<file path="src/rtl/uart_rx_cfg_if.sv">
// Serial receive channel bundle: raw line and enable in, received word and status out.
// The receiver uses the slave modport; whoever drives the line and consumes words uses master.
`timescale 1ns/1ps
interface uart_rx_cfg_if #(
  parameter int DATA_BITS = 8
);
  logic                 rx_in;
  logic                 rx_enable_signal;
  logic [DATA_BITS-1:0] rx_data;
  logic                 rx_done_signal;
  logic                 parity_err;
  logic                 frame_err;

  modport master (
    output rx_in, rx_enable_signal,
    input  rx_data, rx_done_signal, parity_err, frame_err
  );

  modport slave (
    input  rx_in, rx_enable_signal,
    output rx_data, rx_done_signal, parity_err, frame_err
  );
endinterface

</file>
<file path="src/rtl/uart_rx_cfg.sv">
// Configurable UART receiver: synchronised line input, false-start rejection,
// optional parity and one or two stop bits, with parity/framing error flags.
`timescale 1ns/1ps
module uart_rx_cfg #(
  parameter int CLK_FREQ    = 50000000,
  parameter int BAUD        = 1000000,
  parameter int DATA_BITS   = 8,
  parameter int PARITY_MODE = 0,
  parameter int STOP_BITS   = 1,
  parameter int SYNC_STAGES = 2
) (
  input  logic          clk,
  input  logic          rst,
  uart_rx_cfg_if.slave  rx_bus
);

  localparam int DIV  = (CLK_FREQ + BAUD / 2) / BAUD;
  localparam int HALF = DIV / 2;
  localparam int CW   = (DIV > 1) ? $clog2(DIV) : 1;

  localparam logic [CW-1:0] CNT_HALF  = CW'(HALF - 1);
  localparam logic [CW-1:0] CNT_LAST  = CW'(DIV - 1);
  localparam logic [3:0]    LAST_DATA = 4'(DATA_BITS - 1);
  localparam logic [3:0]    LAST_STOP = 4'(STOP_BITS - 1);

  generate
    if (DIV < 4) begin : g_div_check
      $error("uart_rx_cfg: clock-to-baud ratio must be at least 4");
    end
    if (DATA_BITS < 5 || DATA_BITS > 9) begin : g_width_check
      $error("uart_rx_cfg: DATA_BITS must be 5..9");
    end
    if (PARITY_MODE < 0 || PARITY_MODE > 2) begin : g_parity_check
      $error("uart_rx_cfg: PARITY_MODE must be 0, 1 or 2");
    end
    if (STOP_BITS < 1 || STOP_BITS > 2) begin : g_stop_check
      $error("uart_rx_cfg: STOP_BITS must be 1 or 2");
    end
    if (SYNC_STAGES < 2) begin : g_sync_check
      $error("uart_rx_cfg: SYNC_STAGES must be at least 2");
    end
  endgenerate

  typedef enum logic [2:0] {IDLE, START, DATA, PARITY, STOP} state_t;

  logic [SYNC_STAGES-1:0] sync_reg;
  logic                   rx_prev_reg;
  state_t                 state_reg;
  logic [CW-1:0]          cnt_reg;
  logic [3:0]             bit_cnt_reg;
  logic [DATA_BITS-1:0]   shift_reg;
  logic                   par_err_pend_reg;
  logic                   frame_err_pend_reg;
  logic [DATA_BITS-1:0]   rx_data_reg;
  logic                   done_reg;
  logic                   parity_err_reg;
  logic                   frame_err_reg;

  logic rx_s;
  logic falling_edge;
  logic bit_tick;
  logic par_xor;

  assign rx_s         = sync_reg[SYNC_STAGES-1];
  assign falling_edge = rx_prev_reg & ~rx_s;
  assign bit_tick     = (cnt_reg == CNT_LAST);
  assign par_xor      = ^{shift_reg, rx_s};

  // Idle-high reset value keeps a spurious start edge from appearing out of reset.
  always_ff @(posedge clk or posedge rst) begin
    if (rst) begin
      sync_reg    <= '1;
      rx_prev_reg <= 1'b1;
    end else begin
      sync_reg    <= {sync_reg[SYNC_STAGES-2:0], rx_bus.rx_in};
      rx_prev_reg <= rx_s;
    end
  end

  always_ff @(posedge clk or posedge rst) begin
    if (rst) begin
      state_reg          <= IDLE;
      cnt_reg            <= '0;
      bit_cnt_reg        <= '0;
      shift_reg          <= '0;
      par_err_pend_reg   <= 1'b0;
      frame_err_pend_reg <= 1'b0;
      rx_data_reg        <= '0;
      done_reg           <= 1'b0;
      parity_err_reg     <= 1'b0;
      frame_err_reg      <= 1'b0;
    end else begin
      done_reg <= 1'b0;
      case (state_reg)
        IDLE: begin
          if (falling_edge && rx_bus.rx_enable_signal) begin
            state_reg <= START;
            cnt_reg   <= '0;
          end
        end
        START: begin
          if (cnt_reg == CNT_HALF) begin
            cnt_reg <= '0;
            if (rx_s) begin
              state_reg <= IDLE;
            end else begin
              state_reg          <= DATA;
              bit_cnt_reg        <= '0;
              par_err_pend_reg   <= 1'b0;
              frame_err_pend_reg <= 1'b0;
            end
          end else begin
            cnt_reg <= cnt_reg + CW'(1);
          end
        end
        DATA: begin
          if (bit_tick) begin
            cnt_reg   <= '0;
            shift_reg <= {rx_s, shift_reg[DATA_BITS-1:1]};
            if (bit_cnt_reg == LAST_DATA) begin
              bit_cnt_reg <= '0;
              state_reg   <= (PARITY_MODE != 0) ? PARITY : STOP;
            end else begin
              bit_cnt_reg <= bit_cnt_reg + 4'd1;
            end
          end else begin
            cnt_reg <= cnt_reg + CW'(1);
          end
        end
        PARITY: begin
          if (bit_tick) begin
            cnt_reg          <= '0;
            par_err_pend_reg <= (PARITY_MODE == 1) ? ~par_xor : par_xor;
            state_reg        <= STOP;
          end else begin
            cnt_reg <= cnt_reg + CW'(1);
          end
        end
        STOP: begin
          if (bit_tick) begin
            cnt_reg <= '0;
            // Publishing at the last stop centre leaves half a bit to catch the next start edge.
            if (bit_cnt_reg == LAST_STOP) begin
              rx_data_reg    <= shift_reg;
              parity_err_reg <= par_err_pend_reg;
              frame_err_reg  <= frame_err_pend_reg | ~rx_s;
              done_reg       <= 1'b1;
              state_reg      <= IDLE;
            end else begin
              frame_err_pend_reg <= frame_err_pend_reg | ~rx_s;
              bit_cnt_reg        <= bit_cnt_reg + 4'd1;
            end
          end else begin
            cnt_reg <= cnt_reg + CW'(1);
          end
        end
        default: state_reg <= IDLE;
      endcase
    end
  end

  assign rx_bus.rx_data        = rx_data_reg;
  assign rx_bus.rx_done_signal = done_reg;
  assign rx_bus.parity_err     = parity_err_reg;
  assign rx_bus.frame_err      = frame_err_reg;

endmodule

</file>
<file path="src/flat_wrapper.sv">
// flat-port wrapper written by rule: the top's interface ports become plain ports
module uart_rx_cfg_flat 
#(
  parameter int CLK_FREQ    = 50000000,
  parameter int BAUD        = 1000000,
  parameter int DATA_BITS   = 8,
  parameter int PARITY_MODE = 0,
  parameter int STOP_BITS   = 1,
  parameter int SYNC_STAGES = 2
)
  (clk, rst, rx_bus_rx_in, rx_bus_rx_enable_signal, rx_bus_rx_data, rx_bus_rx_done_signal, rx_bus_parity_err, rx_bus_frame_err);
  uart_rx_cfg_if #(.DATA_BITS(DATA_BITS)) rx_bus_i ();
  input  logic clk;
  input  logic rst;
  input wire logic [$bits(rx_bus_i.rx_in)-1:0] rx_bus_rx_in;
  input wire logic [$bits(rx_bus_i.rx_enable_signal)-1:0] rx_bus_rx_enable_signal;
  output wire logic [$bits(rx_bus_i.rx_data)-1:0] rx_bus_rx_data;
  output wire logic [$bits(rx_bus_i.rx_done_signal)-1:0] rx_bus_rx_done_signal;
  output wire logic [$bits(rx_bus_i.parity_err)-1:0] rx_bus_parity_err;
  output wire logic [$bits(rx_bus_i.frame_err)-1:0] rx_bus_frame_err;
  assign rx_bus_i.rx_in = rx_bus_rx_in;
  assign rx_bus_i.rx_enable_signal = rx_bus_rx_enable_signal;
  assign rx_bus_rx_data = rx_bus_i.rx_data;
  assign rx_bus_rx_done_signal = rx_bus_i.rx_done_signal;
  assign rx_bus_parity_err = rx_bus_i.parity_err;
  assign rx_bus_frame_err = rx_bus_i.frame_err;
  uart_rx_cfg #(.CLK_FREQ(CLK_FREQ), .BAUD(BAUD), .DATA_BITS(DATA_BITS), .PARITY_MODE(PARITY_MODE), .STOP_BITS(STOP_BITS), .SYNC_STAGES(SYNC_STAGES)) u_core (.clk(clk), .rst(rst), .rx_bus(rx_bus_i));
endmodule
</file>
<file path="config.mk">
export PLATFORM = ihp-sg13g2
export DESIGN_NAME = uart_rx_cfg_flat
export DESIGN_NICKNAME = d
export VERILOG_FILES = /design/src/rtl/uart_rx_cfg_if.sv /design/src/rtl/uart_rx_cfg.sv /design/src/flat_wrapper.sv
export SDC_FILE = /design/constraint.sdc
export NUM_CORES = 1
export LEC_CHECK = 0
export BUFFER_PORTS_ARGS = -buffer_cell sg13g2_buf_2
export CAP_MARGIN = 20
export CORE_ASPECT_RATIO = 1.2
export CORE_MARGIN = 20
export CORE_UTILIZATION = 65
export CTS_BUF_LIST = sg13g2_buf_2
export DETAILED_ROUTE_END_ITERATION = 10
export PLACE_DENSITY = 0.91
export SLEW_MARGIN = 20
export SYNTH_ARGS = -nofsm -noshare
export SYNTH_HDL_FRONTEND = slang
export SYNTH_SLANG_ARGS = --single-unit
</file>
<file path="constraint.sdc">
create_clock -name clk -period 3.9 [get_ports clk]
set_clock_uncertainty 0.2 [all_clocks]
set_input_delay 0.78 -clock clk [delete_from_list [all_inputs] [get_ports clk]]
set_output_delay 0.78 -clock clk [all_outputs]
set_load 0.02 [all_outputs]
</file>
* After elaboration in Yosys (flattened, before gate mapping)
Index checks and enable logic that the tools add are counted.
Word-level totals: output and inout port bits 11, bits of input ports 4, register bits after elaboration 37, word-level logic and storage cells 79
Operators by class: bitwise gates (word level) 3, equal/unequal tests 16, add/sub/neg operators 2, mux-type cells 30, reduce and logical (&&, ||, !) cells 16
Operators by type and width (number):
- 4-bit two-way mux | 6
- 3-bit two-way mux | 7
- 6-bit two-way mux | 3
- 6-bit case mux with 3 select lines | 1
- 3-bit case mux with 5 select lines | 1
- 2-bit by 1-bit inequality test with 1-bit output (second input constant) | 7
- 4-bit case mux with 3 select lines | 1
- 9-bit parity | 1
- 1-bit two-way mux | 8
- 7-bit AND reduction | 1
- 6-bit by 1-bit adder with 6-bit output (second input constant) | 1
- 3-bit by 2-bit == test with 1-bit output (second input constant) | 2
- 6-bit by 5-bit == test with 1-bit output (second input constant) | 1
- 6-bit == test (second input constant) | 1
- 6-bit AND reduction | 1
- 3-bit nonzero test | 2
- 5-bit AND reduction | 1
- 4-bit by 1-bit adder with 4-bit output (second input constant) | 1
- 4-bit by 3-bit == test with 1-bit output (second input constant) | 1
- 4-bit logical NOT | 1
- 2-bit inequality test (second input constant) | 2
- 1-bit case mux with 2 select lines | 2
- 2-bit AND reduction | 2
- 4-bit AND reduction | 1
- other kinds (11) | 12

* Depth between registers and ports, before layout
Gate-level depths: netlist of the first run.
word-level depth 5, gate-level depth with buffers 7, gate-level depth less buffers 5

* Worst setup path after synthesis of the first run
Ideal clock, no wire load.
path type in2reg, start input rx_bus_rx_enable_signal, end register u_core.cnt_reg[4], setup time 0.117 ns, required time 3.583 ns, path slack 2.254 ns, buffers on the path 1, stages 6, data arrival time 1.329 ns, path through nand3b_1 > a22oi_1 > buf_2 > nand2_1 > nor3_1 > a21o_1
On the way: longest elaborated chain between the ends 3
RTL lines:
- start, declared | line flat_wrapper.sv:16 | input wire logic [$bits(rx_bus_i.rx_enable_signal)-1:0] rx_bus_rx_enable_signal;
- 1-bit logical AND | line uart_rx_cfg.sv:96 | if (falling_edge && rx_bus.rx_enable_signal) begin
- 2-bit by 1-bit inequality test with 1-bit output (no source line)
- 2-bit AND reduction (no source line)
- end signal, assigned | line uart_rx_cfg.sv:113 | cnt_reg <= cnt_reg + CW'(1);
- end signal, assigned | line uart_rx_cfg.sv:127 | cnt_reg <= cnt_reg + CW'(1);
- end signal, assigned | line uart_rx_cfg.sv:136 | cnt_reg <= cnt_reg + CW'(1);
- end, declared | line uart_rx_cfg.sv:49 | logic [CW-1:0] cnt_reg;
No other way between the ends. A chain may end at the register's enable or synchronous reset.

==> qor.yml, run 1 <==
numClockSinks: 37
yosys_warnings: 1
grt_pass1_wl_mm: 8.76
final.period_utilization_pct: 46.3
irDropWorstVdd_mv: 3.04
final_cell_area_um2: 3660
drtIter0Drc: 116
multi_input_area_um2: 1470
grt_max_degree: 9
syn_area_per_cell_um2: 18.8
worst_setup_path_start_kind: "input port"
place.gp.congestion: 0.475
cts_setup_buffers: 0
setup_viol: 0
finalMaxSlewViolations: 0
chipHeight_um: 120
routed_wl_mm: 5.24
layout.cells.most_common_list: "dfrbpq_1 (37), buf_2 (23), nor2_1 (13), nand3_1 (13)"
place_area_um2: 3550
area_growth_pct: 6.49
drcViolationCount: 0
wl_per_cell_um: 24.4
fillerInstances: 227
dp.final_hpwl_mm: 4.03
syn-num-nets: 187
worstPathMaxFanout: 8
io_pins: 15
portBuffers: 14
max_freq_mhz: 554
timing.slew.headroom_pct: 83.9
whs_ps: 116
layout-drive-gt1-share_pct: 16.7
coreArea_um2: 5010
die_area_um2: 12700
ys.flop_type: "dfrbpq_1"
postRouteAntennaNets: 0
layout_commonest_cell: "dfrbpq_1"
dr.pass1.iters: 4
rsz0062_at_grt: "no"
clock_latency_ps: 230
diodes: 0
synthDistinctLibCells: 29
regToRegStartpoint: "u_core.cnt_reg[0]$_DFFE_PP0P_"
regArea_um2: 1810
max_cap_viol_count: 0
fin_tns_setup_ps: 0
tightest_slew_ps: 404
ctsLongestPathBuffers: 2
via_count: 1439
total_power_uw: 981
status: "finished, final reports clean"
endpoint_kind: "async pin"
grt_pass1_vias: 1442
tap_cells: 0
initial_core_util_pct: 68.7
p_leak_nw: 102
viasPerCell: 6.69
r2r_slack_ps: 2160
path_clk_slew_ps: 50
cp.arrival_ps: 1650
cts_tree: "built"
p_per_area_nw_per_um2: 268
rows: 20
wl_metal2_mm: 2.89
ys_seq_area_share_pct: 52.7
worstSetupPathType: "in2async"
highest_layer: "Metal5"
wl_metal3_mm: 2.07
grt_overflow: 0
hold_start: "u_core.frame_err_pend_reg$_DFFE_PP0P_"
cts_max_level: 3
drv_fanout: 0
numCtsBuffers: 9
synthCells: 183
num-nets-final: 218
track_usage_pct: 6.32
cts-root-buf: "buf_2"
die_w_um: 106
cts_resized: 0
critical_path.startpoint: "rst"
required_ps: 3750
hold_viol_final: 0
wl_metal4_um: 247
ys_ff_latch: 37
antenna_found_initial: 0
synthesis.area_um2: 3440
hold_path_class: "reg2reg"
finalCriticalPeriod_ps: 1810
[layer usage]
metal | track usage [%] | up-vias
Metal1 | - | 726
Metal2 | 18.0 | 670
Metal3 | 8.43 | 40
Metal4 | 0 | 3
Metal5 | 0 | -
[through the flow]
stage	setup WS [ps]	utilization, %	std cells
3_5_place_dp	1880	70.9	202
5_1_grt	2040	73.2	215
6_report	2090	73.2	215
2_1_floorplan	2070	-	183
4_1_cts	2120	73.2	215
3_3_place_gp	1940	70.9	202
[synth_stat cells (all sizes together) (5+ instances only)]
| library cell | number | area share (%) |
|---|---|---|
| dfrbpq | 37 | 53 |
| nand2 | 11 | 2.4 |
| nand4 | 7 | 2.2 |
| a21oi | 7 | 1.8 |
| mux2 | 19 | 11 |
| nor2 | 13 | 2.7 |
| a21o | 8 | 3.0 |
| nand3 | 13 | 3.4 |
| nor2b | 7 | 2.1 |
| and2 | 5 | 1.3 |
| xnor2 | 7 | 3.0 |
| inv | 9 | 1.4 |
| o21ai | 9 | 2.4 |
| nand2b | 6 | 1.6 |
| buf | 7 | 3.1 |
[report_power, final]
group          switching (mW)  total (mW)  internal [mW]
Clock                  0.0769       0.125         0.0476
Combinational           0.157       0.261          0.105
Sequential             0.0293       0.595          0.566
Total                   0.263       0.981          0.718
[critical path, stage by stage]
cell and delay, ps:
buf_2 60, inv_1 110, buf_1 200, buf_1 240, buf_1 260
[cell families (layout without fill, tap and decap cells)]
family | Yosys count | count (layout) | synth area share [%]
simple gates | 73 | 73 | 19.4
buf+inv | 16 | 48 | 4.48
xor+xnor | 10 | 10 | 4.22
mux | 19 | 19 | 10.5
compound gates | 28 | 28 | 8.65
flops | 37 | 37 | 52.7
[what timing repair did]
| action | CTS | global route |
|---|---|---|
| hold endpoints to repair | 1 | 0 |
| setup endpoints to repair | 0 | 0 |
| hold buffers | 1 | 0 |
[final timing paths]
path	cells after the start	end
min in group asynchronous	2	u_core.cnt_reg[0]$_DFFE_PP0P_
worst max register to register	5	u_core.rx_bus.rx_data[7]$_DFFE_PP0P_
max in group clk	5	u_core.rx_bus.rx_data[7]$_DFFE_PP0P_
worst min-delay path	2	u_core.frame_err_pend_reg$_DFFE_PP0P_
worst max-delay path	5	u_core.state_reg[1]$_DFFE_PP0P_
worst min register to register	2	u_core.frame_err_pend_reg$_DFFE_PP0P_
[layout make-up]
cell class,instances,area share (%)
inverter,9,1.34
clock inverter,3,0.446
multi-input combinational,130,40.2
clock buffer,9,2.23
timing repair buffer,27,6.29
sequential,37,49.5
Power figures use the tool's default switching activity.
==> inputs of run 2 (changes only) <==
- ABC_AREA: not set -> 1
- CORE_UTILIZATION: 65 -> 60
- PLACE_DENSITY: 0.91 -> 0.85
- clock period: 3.9 -> 1.8 ns (I/O delays scaled with it)
==> qor.yml, run 2 <==
cts-root-buf: "buf_2"
whs_ps: 1.23  # -114 ps
grt_overflow: 0  # unchanged
regToRegStartpoint: "u_core.state_reg[2]$_DFFE_PP0P_"
place_ws_ps: 447  # -1440 ps
synth_common_cells: "nand2_1 (63), dfrbpq_1 (37), inv_1 (26)"
dr.pass1.iters: 4  # unchanged
postRouteAntennaNets: 0  # unchanged
final.period_utilization_pct: 76.8
grt_max_degree: 9  # unchanged
hold_viol_final: 0  # unchanged
max_cap_viol_count: 0  # unchanged
cp.arrival_ps: 1280  # -370 ps
yosysTopAreaCell: "dfrbpq_1"
clock_latency_ps: 240  # about the same
required_ps: 1700  # -2050 ps
initial_core_util_pct: 63.2  # -5.5 points
fin_tns_setup_ps: 0  # unchanged
setup_slack_ps: 417  # -1680 ps
layout-drive-gt1-share_pct: 16.6  # -0.14 points
io_pins: 15  # unchanged
grt_pass1_vias: 1444  # +0.14%
cts_tree: "built"
grt_pass1_wl_mm: 8.24  # -5.9%
p_per_area_nw_per_um2: 564  # +110%
layout.cells.most_common_list: "nand2_1 (63), dfrbpq_1 (37), inv_1 (29), buf_2 (23), o21ai_1 (20)"
coreArea_um2: 5450  # +8.8%
yosysMostFrequentCell: "nand2_1"
status: "finished, final reports clean"
cts_max_level: 3  # unchanged
wl_metal4_um: 87  # -65%
irDropWorstVdd_mv: 11.0  # +260%
die_area_um2: 13400  # +5.4%
drcViolationCount: 0  # unchanged
path_clk_slew_ps: 60  # about the same
syn_area_per_cell_um2: 15.3  # -19%
p_leak_nw: 122  # +19%
worstSetupEndpoint: "u_core.rx_bus.rx_data[4]$_DFFE_PP0P_"
finalCriticalPeriod_ps: 1380
fillerInstances: 285  # +26%
reg2reg_depth: 6  # +1
critical_path.startpoint: "u_core.state_reg[2]$_DFFE_PP0P_"
setup_viol: 0  # unchanged
wl_metal2_mm: 3.15  # +9.0%
drv_fanout: 0  # unchanged
synthesis.area_um2: 3440  # +0.11%
numCtsBuffers: 9  # unchanged
ys_ff_latch: 37  # unchanged
drtIter0Drc: 47  # -59%
worstPathMaxFanout: 8  # unchanged
syn-num-nets: 229  # +22%
wl_metal3_mm: 1.81  # -13%
hold_path_class: "reg2reg"
dp.final_hpwl_mm: 3.94  # -2.2%
num-nets-final: 262  # +20%
portBuffers: 14  # unchanged
r2r_end: "u_core.rx_bus.rx_data[4]$_DFFE_PP0P_"
numClockSinks: 37  # unchanged
yosys_warnings: 1  # unchanged
die_w_um: 109  # +2.6%
r2r_slack_ps: 420  # -1740 ps
synth_top_area_share_pct: 52.6  # -0.056 points
tap_cells: 0  # unchanged
rsz0062_at_grt: "no"
viasPerCell: 5.50  # -18%
chipHeight_um: 123  # +2.8%
tightest_slew_ps: 235  # -169 ps
diodes: 0  # unchanged
synthTopCellsByArea: "dfrbpq_1 (53%), nand2_1 (13%), o21ai_1 (5.3%), inv_1 (4.1%), nand3_1 (3.7%)"
rows: 21  # +5.0%
ys.flop_type: "dfrbpq_1"
place_area_um2: 3600  # +1.4%
final_cell_area_um2: 3710  # +1.4%
track_usage_pct: 5.52  # -0.81 points
via_count: 1425  # -0.97%
worst_setup_path_start_kind: "flip-flop"
worstSetupPathType: "reg2reg"
timing.slew.headroom_pct: 90.6  # +6.7 points
endpoint_kind: "flip-flop"
max_freq_mhz: 723
ys_seq_area_share_pct: 52.6  # -0.056 points
ctsLongestPathBuffers: 2  # unchanged
synthCells: 225  # +23%
place.gp.congestion: 0.474  # -0.17%
wl_per_cell_um: 19.5  # -20%
layout_commonest_cell: "nand2_1"
antenna_found_initial: 0  # unchanged
area_growth_pct: 7.85
finalMaxSlewViolations: 0  # unchanged
routed_wl_mm: 5.04  # -3.7%
hold_start: "u_core.sync_reg[0]$_DFF_PP1_"
synthDistinctLibCells: 26  # -10%
-- run 2: cell count changes after synthesis, moves of 5 or more --
cell     previous run  this run
mux2_1              9         3
nand4_1             7         2
nand2_1            10        63
o21ai_1             9        20
mux2_2             10         0
a21o_1              8         0
inv_1               9        26
nand2_2             1         7
and2_1              5         0
-- run 2: metal layers --
layer   GRT usage, %  vias up  part of all wire (%)
Metal1             -      810                     -
Metal2          16.2      603                    62
Metal3          7.06       12                    36
Metal4             0        0                   1.7
Metal5             0        -                     0
-- run 2: logic make-up (layout without fill, tap and decap cells) --
group	after synthesis	after routing	share of synthesized area (%)
buffers and inverters	32	66	6.11
AND/OR/NAND/NOR	118	118	28.7
AO/OA/AOI/OAI	27	27	7.64
multiplexers	3	3	1.58
flip-flops	37	37	52.6
XOR/XNOR	8	8	3.37
-- run 2: worst min-delay path by stage --
stage	cells past startpoint	slack, ps	endpoint
5_1_grt	0	10	u_core.sync_reg[1]$_DFF_PP1_
4_1_cts	0	4	u_core.sync_reg[1]$_DFF_PP1_
6_report	0	1	u_core.sync_reg[1]$_DFF_PP1_
2_1_floorplan	0	-20	u_core.sync_reg[1]$_DFF_PP1_
3_3_place_gp	0	-20	u_core.sync_reg[1]$_DFF_PP1_
3_5_place_dp	0	-10	u_core.sync_reg[1]$_DFF_PP1_
-- run 2: metrics by stage --
step           power (mW)  util (%)  std cells
5_1_grt              2.20      68.2        259
6_report             2.09      68.2        259
4_1_cts              2.10      67.9        258
3_3_place_gp         1.82      66.1        246
2_1_floorplan        1.73         -        225
3_5_place_dp         1.83      66.1        246
-- run 2: where the power goes --
part / internal (mW) / switching (mW)
Clock: 0.103 / 0.177
Combinational: 0.177 / 0.339
Sequential: 1.24 / 0.0576
Total: 1.52 / 0.573
-- run 2: repair_timing --
action,4_1_cts,5_1_grt
endpoints found under the hold margin,0,1
setup buffers,0,0
gates resized for setup,0,0
hold buffers,0,1
-- run 2: cell type report --
cell class	instances	area (um2)	share of cell area, %
clock buffer	9	81.6	2.20
clock inverter	3	16.3	0.440
inverter	29	167	4.49
multi-input combinational	156	1420	38.3
sequential	37	1810	48.8
timing repair buffer	25	216	5.81
-- run 2: worst max-delay path, stage by stage (launching register included) --
cell,delay (ps)
dfrbpq_1,250
buf_1,170
nand2_2,130
nor2_2,80
nand2_2,110
buf_1,180
o21ai_1,120
==> inputs of run 3 (changes only) <==
- clock period: 1.8 -> 1.3 ns (I/O delays scaled with it)
==> qor.yml, run 3 (synthesis results as in run 2) <==
irDropWorstVdd_mv: 9.01  # -18%
place.gp.congestion: 0.478  # +0.74%
setup_viol: 0  # unchanged
chipHeight_um: 123  # unchanged
max_freq_mhz: 790  # +9.3%
place_area_um2: 3630  # +0.76%
p_leak_nw: 118  # -2.8%
final.period_utilization_pct: 97.3  # +20 points
whs_ps: 43.1  # +41.9 ps
antenna_found_initial: 0  # unchanged
regToRegStartpoint: "u_core.cnt_reg[2]$_DFFE_PP0P_"
hold_viol_final: 0  # unchanged
worstPathMaxFanout: 4  # -4
postRouteAntennaNets: 0  # unchanged
num-nets-final: 272  # +3.8%
cts-root-buf: "buf_2"
reg2reg_depth: 9  # +3
p_per_area_nw_per_um2: 778  # +38%
hold_path_class: "in2async"
total_power_mw: 3.00  # +43%
timing.slew.headroom_pct: 90.5  # -0.11 points
die_area_um2: 13400  # unchanged
path_clk_slew_ps: 60  # about the same
grt_max_degree: 9  # unchanged
grt_util_metal2_pct: 16.8  # +0.64 points
required_ps: 1230  # -470 ps
finalCriticalPeriod_ps: 1270  # -118 ps
grt_pass1_vias: 1440  # -0.28%
track_usage_pct: 5.68  # +0.16 points
io_pins: 15  # unchanged
die_w_um: 109  # unchanged
wl_per_cell_um: 20.2  # +3.6%
layout.cells.most_common_list: "nand2_1 (60), dfrbpq_1 (31), inv_1 (27), buf_2 (25), o21ai_1 (20)"
tap_cells: 0  # unchanged
layout_commonest_cell: "nand2_1"
grt_util_metal3_pct: 7.14  # +0.079 points
numClockSinks: 37  # unchanged
r2r_end: "u_core.state_reg[1]$_DFFE_PP0P_"
rows: 21  # unchanged
status: "finished, final reports clean"
worst_setup_path_start_kind: "flip-flop"
finalMaxSlewViolations: 0  # unchanged
via_count: 1584  # +11%
drv_fanout: 0  # unchanged
ctsLongestPathBuffers: 2  # unchanged
layout-drive-gt1-share_pct: 22.7  # +6.1 points
drtIter0Drc: 65  # +38%
cts_tree: "built"
area_growth_pct: 11.9
worstSetupPathType: "reg2reg"
diodes: 0  # unchanged
final_cell_area_um2: 3850  # +3.8%
grt_pass1_wl_mm: 8.53  # +3.6%
numCtsBuffers: 9  # unchanged
max_cap_viol_count: 0  # unchanged
viasPerCell: 5.89  # +7.0%
drcViolationCount: 0  # unchanged
grt_overflow: 0  # unchanged
grt_most_used_layer: "Metal2"
routed_wl_mm: 5.43  # +7.6%
cts_max_level: 3  # unchanged
tightest_slew_ps: 238  # +2.74 ps
portBuffers: 14  # unchanged
dr.pass1.iters: 6  # +2
initial_core_util_pct: 63.2  # unchanged
rsz0062_at_grt: "yes"
endpoint_kind: "flip-flop"
fillerInstances: 263  # -7.7%
dp.final_hpwl_mm: 4.01  # +1.8%
cp.arrival_ps: 1200  # -80 ps
grt_use_metal4_pct: 0  # unchanged
coreArea_um2: 5450  # unchanged
r2r_slack_ps: 30  # -380 ps
clock_latency_ps: 240  # about the same
[run 3: changes by cell type in the layout (fill, tap and decap cells not counted), moves of 3 or more]
| cell | previous run | this run |
|---|---|---|
| buf_1 | 10 | 15 |
| dfrbpq_1 | 37 | 31 |
| dfrbpq_2 | 0 | 6 |
| nand2_1 | 63 | 60 |
| nand2_2 | 7 | 10 |
[run 3: layout make-up]
type	count	area, um2	area share (%)
clock buffer	9	81.6	2.12
clock inverter	3	16.3	0.424
inverter	29	171	4.43
multi-input combinational	156	1450	37.5
timing repair buffer	35	316	8.19
sequential	37	1820	47.3
[run 3: critical path: stages, from the launching register on]
cell	delay (ps)
dfrbpq_2	200
inv_2	50
nand2_2	70
nor3_2	180
buf_1	120
nand2_1	70
nand2_2	60
nand3_1	100
nand2_1	60
nand2_1	50
[run 3: worst max-delay path by stage]
stage | startpoint | end | slack (ps) | cells past startpoint
CTS | u_core.cnt_reg[1]$_DFFE_PP0P_ | u_core.shift_reg[1]$_DFFE_PP0P_ | 20 | 6
global placement | u_core.cnt_reg[1]$_DFFE_PP0P_ | u_core.shift_reg[2]$_DFFE_PP0P_ | 90 | 6
finish | u_core.cnt_reg[2]$_DFFE_PP0P_ | u_core.state_reg[1]$_DFFE_PP0P_ | 30 | 9
global route | u_core.cnt_reg[2]$_DFFE_PP0P_ | u_core.state_reg[1]$_DFFE_PP0P_ | -70 | 9
detailed placement | u_core.cnt_reg[1]$_DFFE_PP0P_ | u_core.shift_reg[1]$_DFFE_PP0P_ | 40 | 6
floorplan | rx_bus_rx_enable_signal | u_core.cnt_reg[1]$_DFFE_PP0P_ | 170 | 6
[run 3: per-layer routing]
| layer | wire length (um) | vias up |
|---|---|---|
| Metal1 | - | 833 |
| Metal2 | 3110 | 687 |
| Metal3 | 1960 | 64 |
| Metal4 | 363 | 0 |
| Metal5 | 0 | - |
[run 3: power by group]
part | total [mW] | switching [mW] | internal [mW]
clock | 0.392 | 0.249 | 0.143
sequential | 1.81 | 0.0775 | 1.73
combinational | 0.801 | 0.522 | 0.278
total | 3.00 | 0.849 | 2.15
[run 3: per-stage QoR]
step / setup slack (ps) / setup TNS [ps] / utilization, % / instances
finish: 34.7 / 0 / 70.7 / 269
global placement: 86.0 / 0 / 66.6 / 249
detailed placement: 44.1 / 0 / 66.6 / 249
CTS: 19.1 / 0 / 69.0 / 263
floorplan: 170 / 0 / - / 225
global route: -66.6 / -264 / 70.7 / 269
[run 3: repair_timing]
action | in CTS | in global routing
setup endpoints to repair | 0 | 23
setup buffers | 0 | 6
endpoints found under the hold margin | 2 | 0
hold buffers | 2 | 0
gates resized for setup | 0 | 17
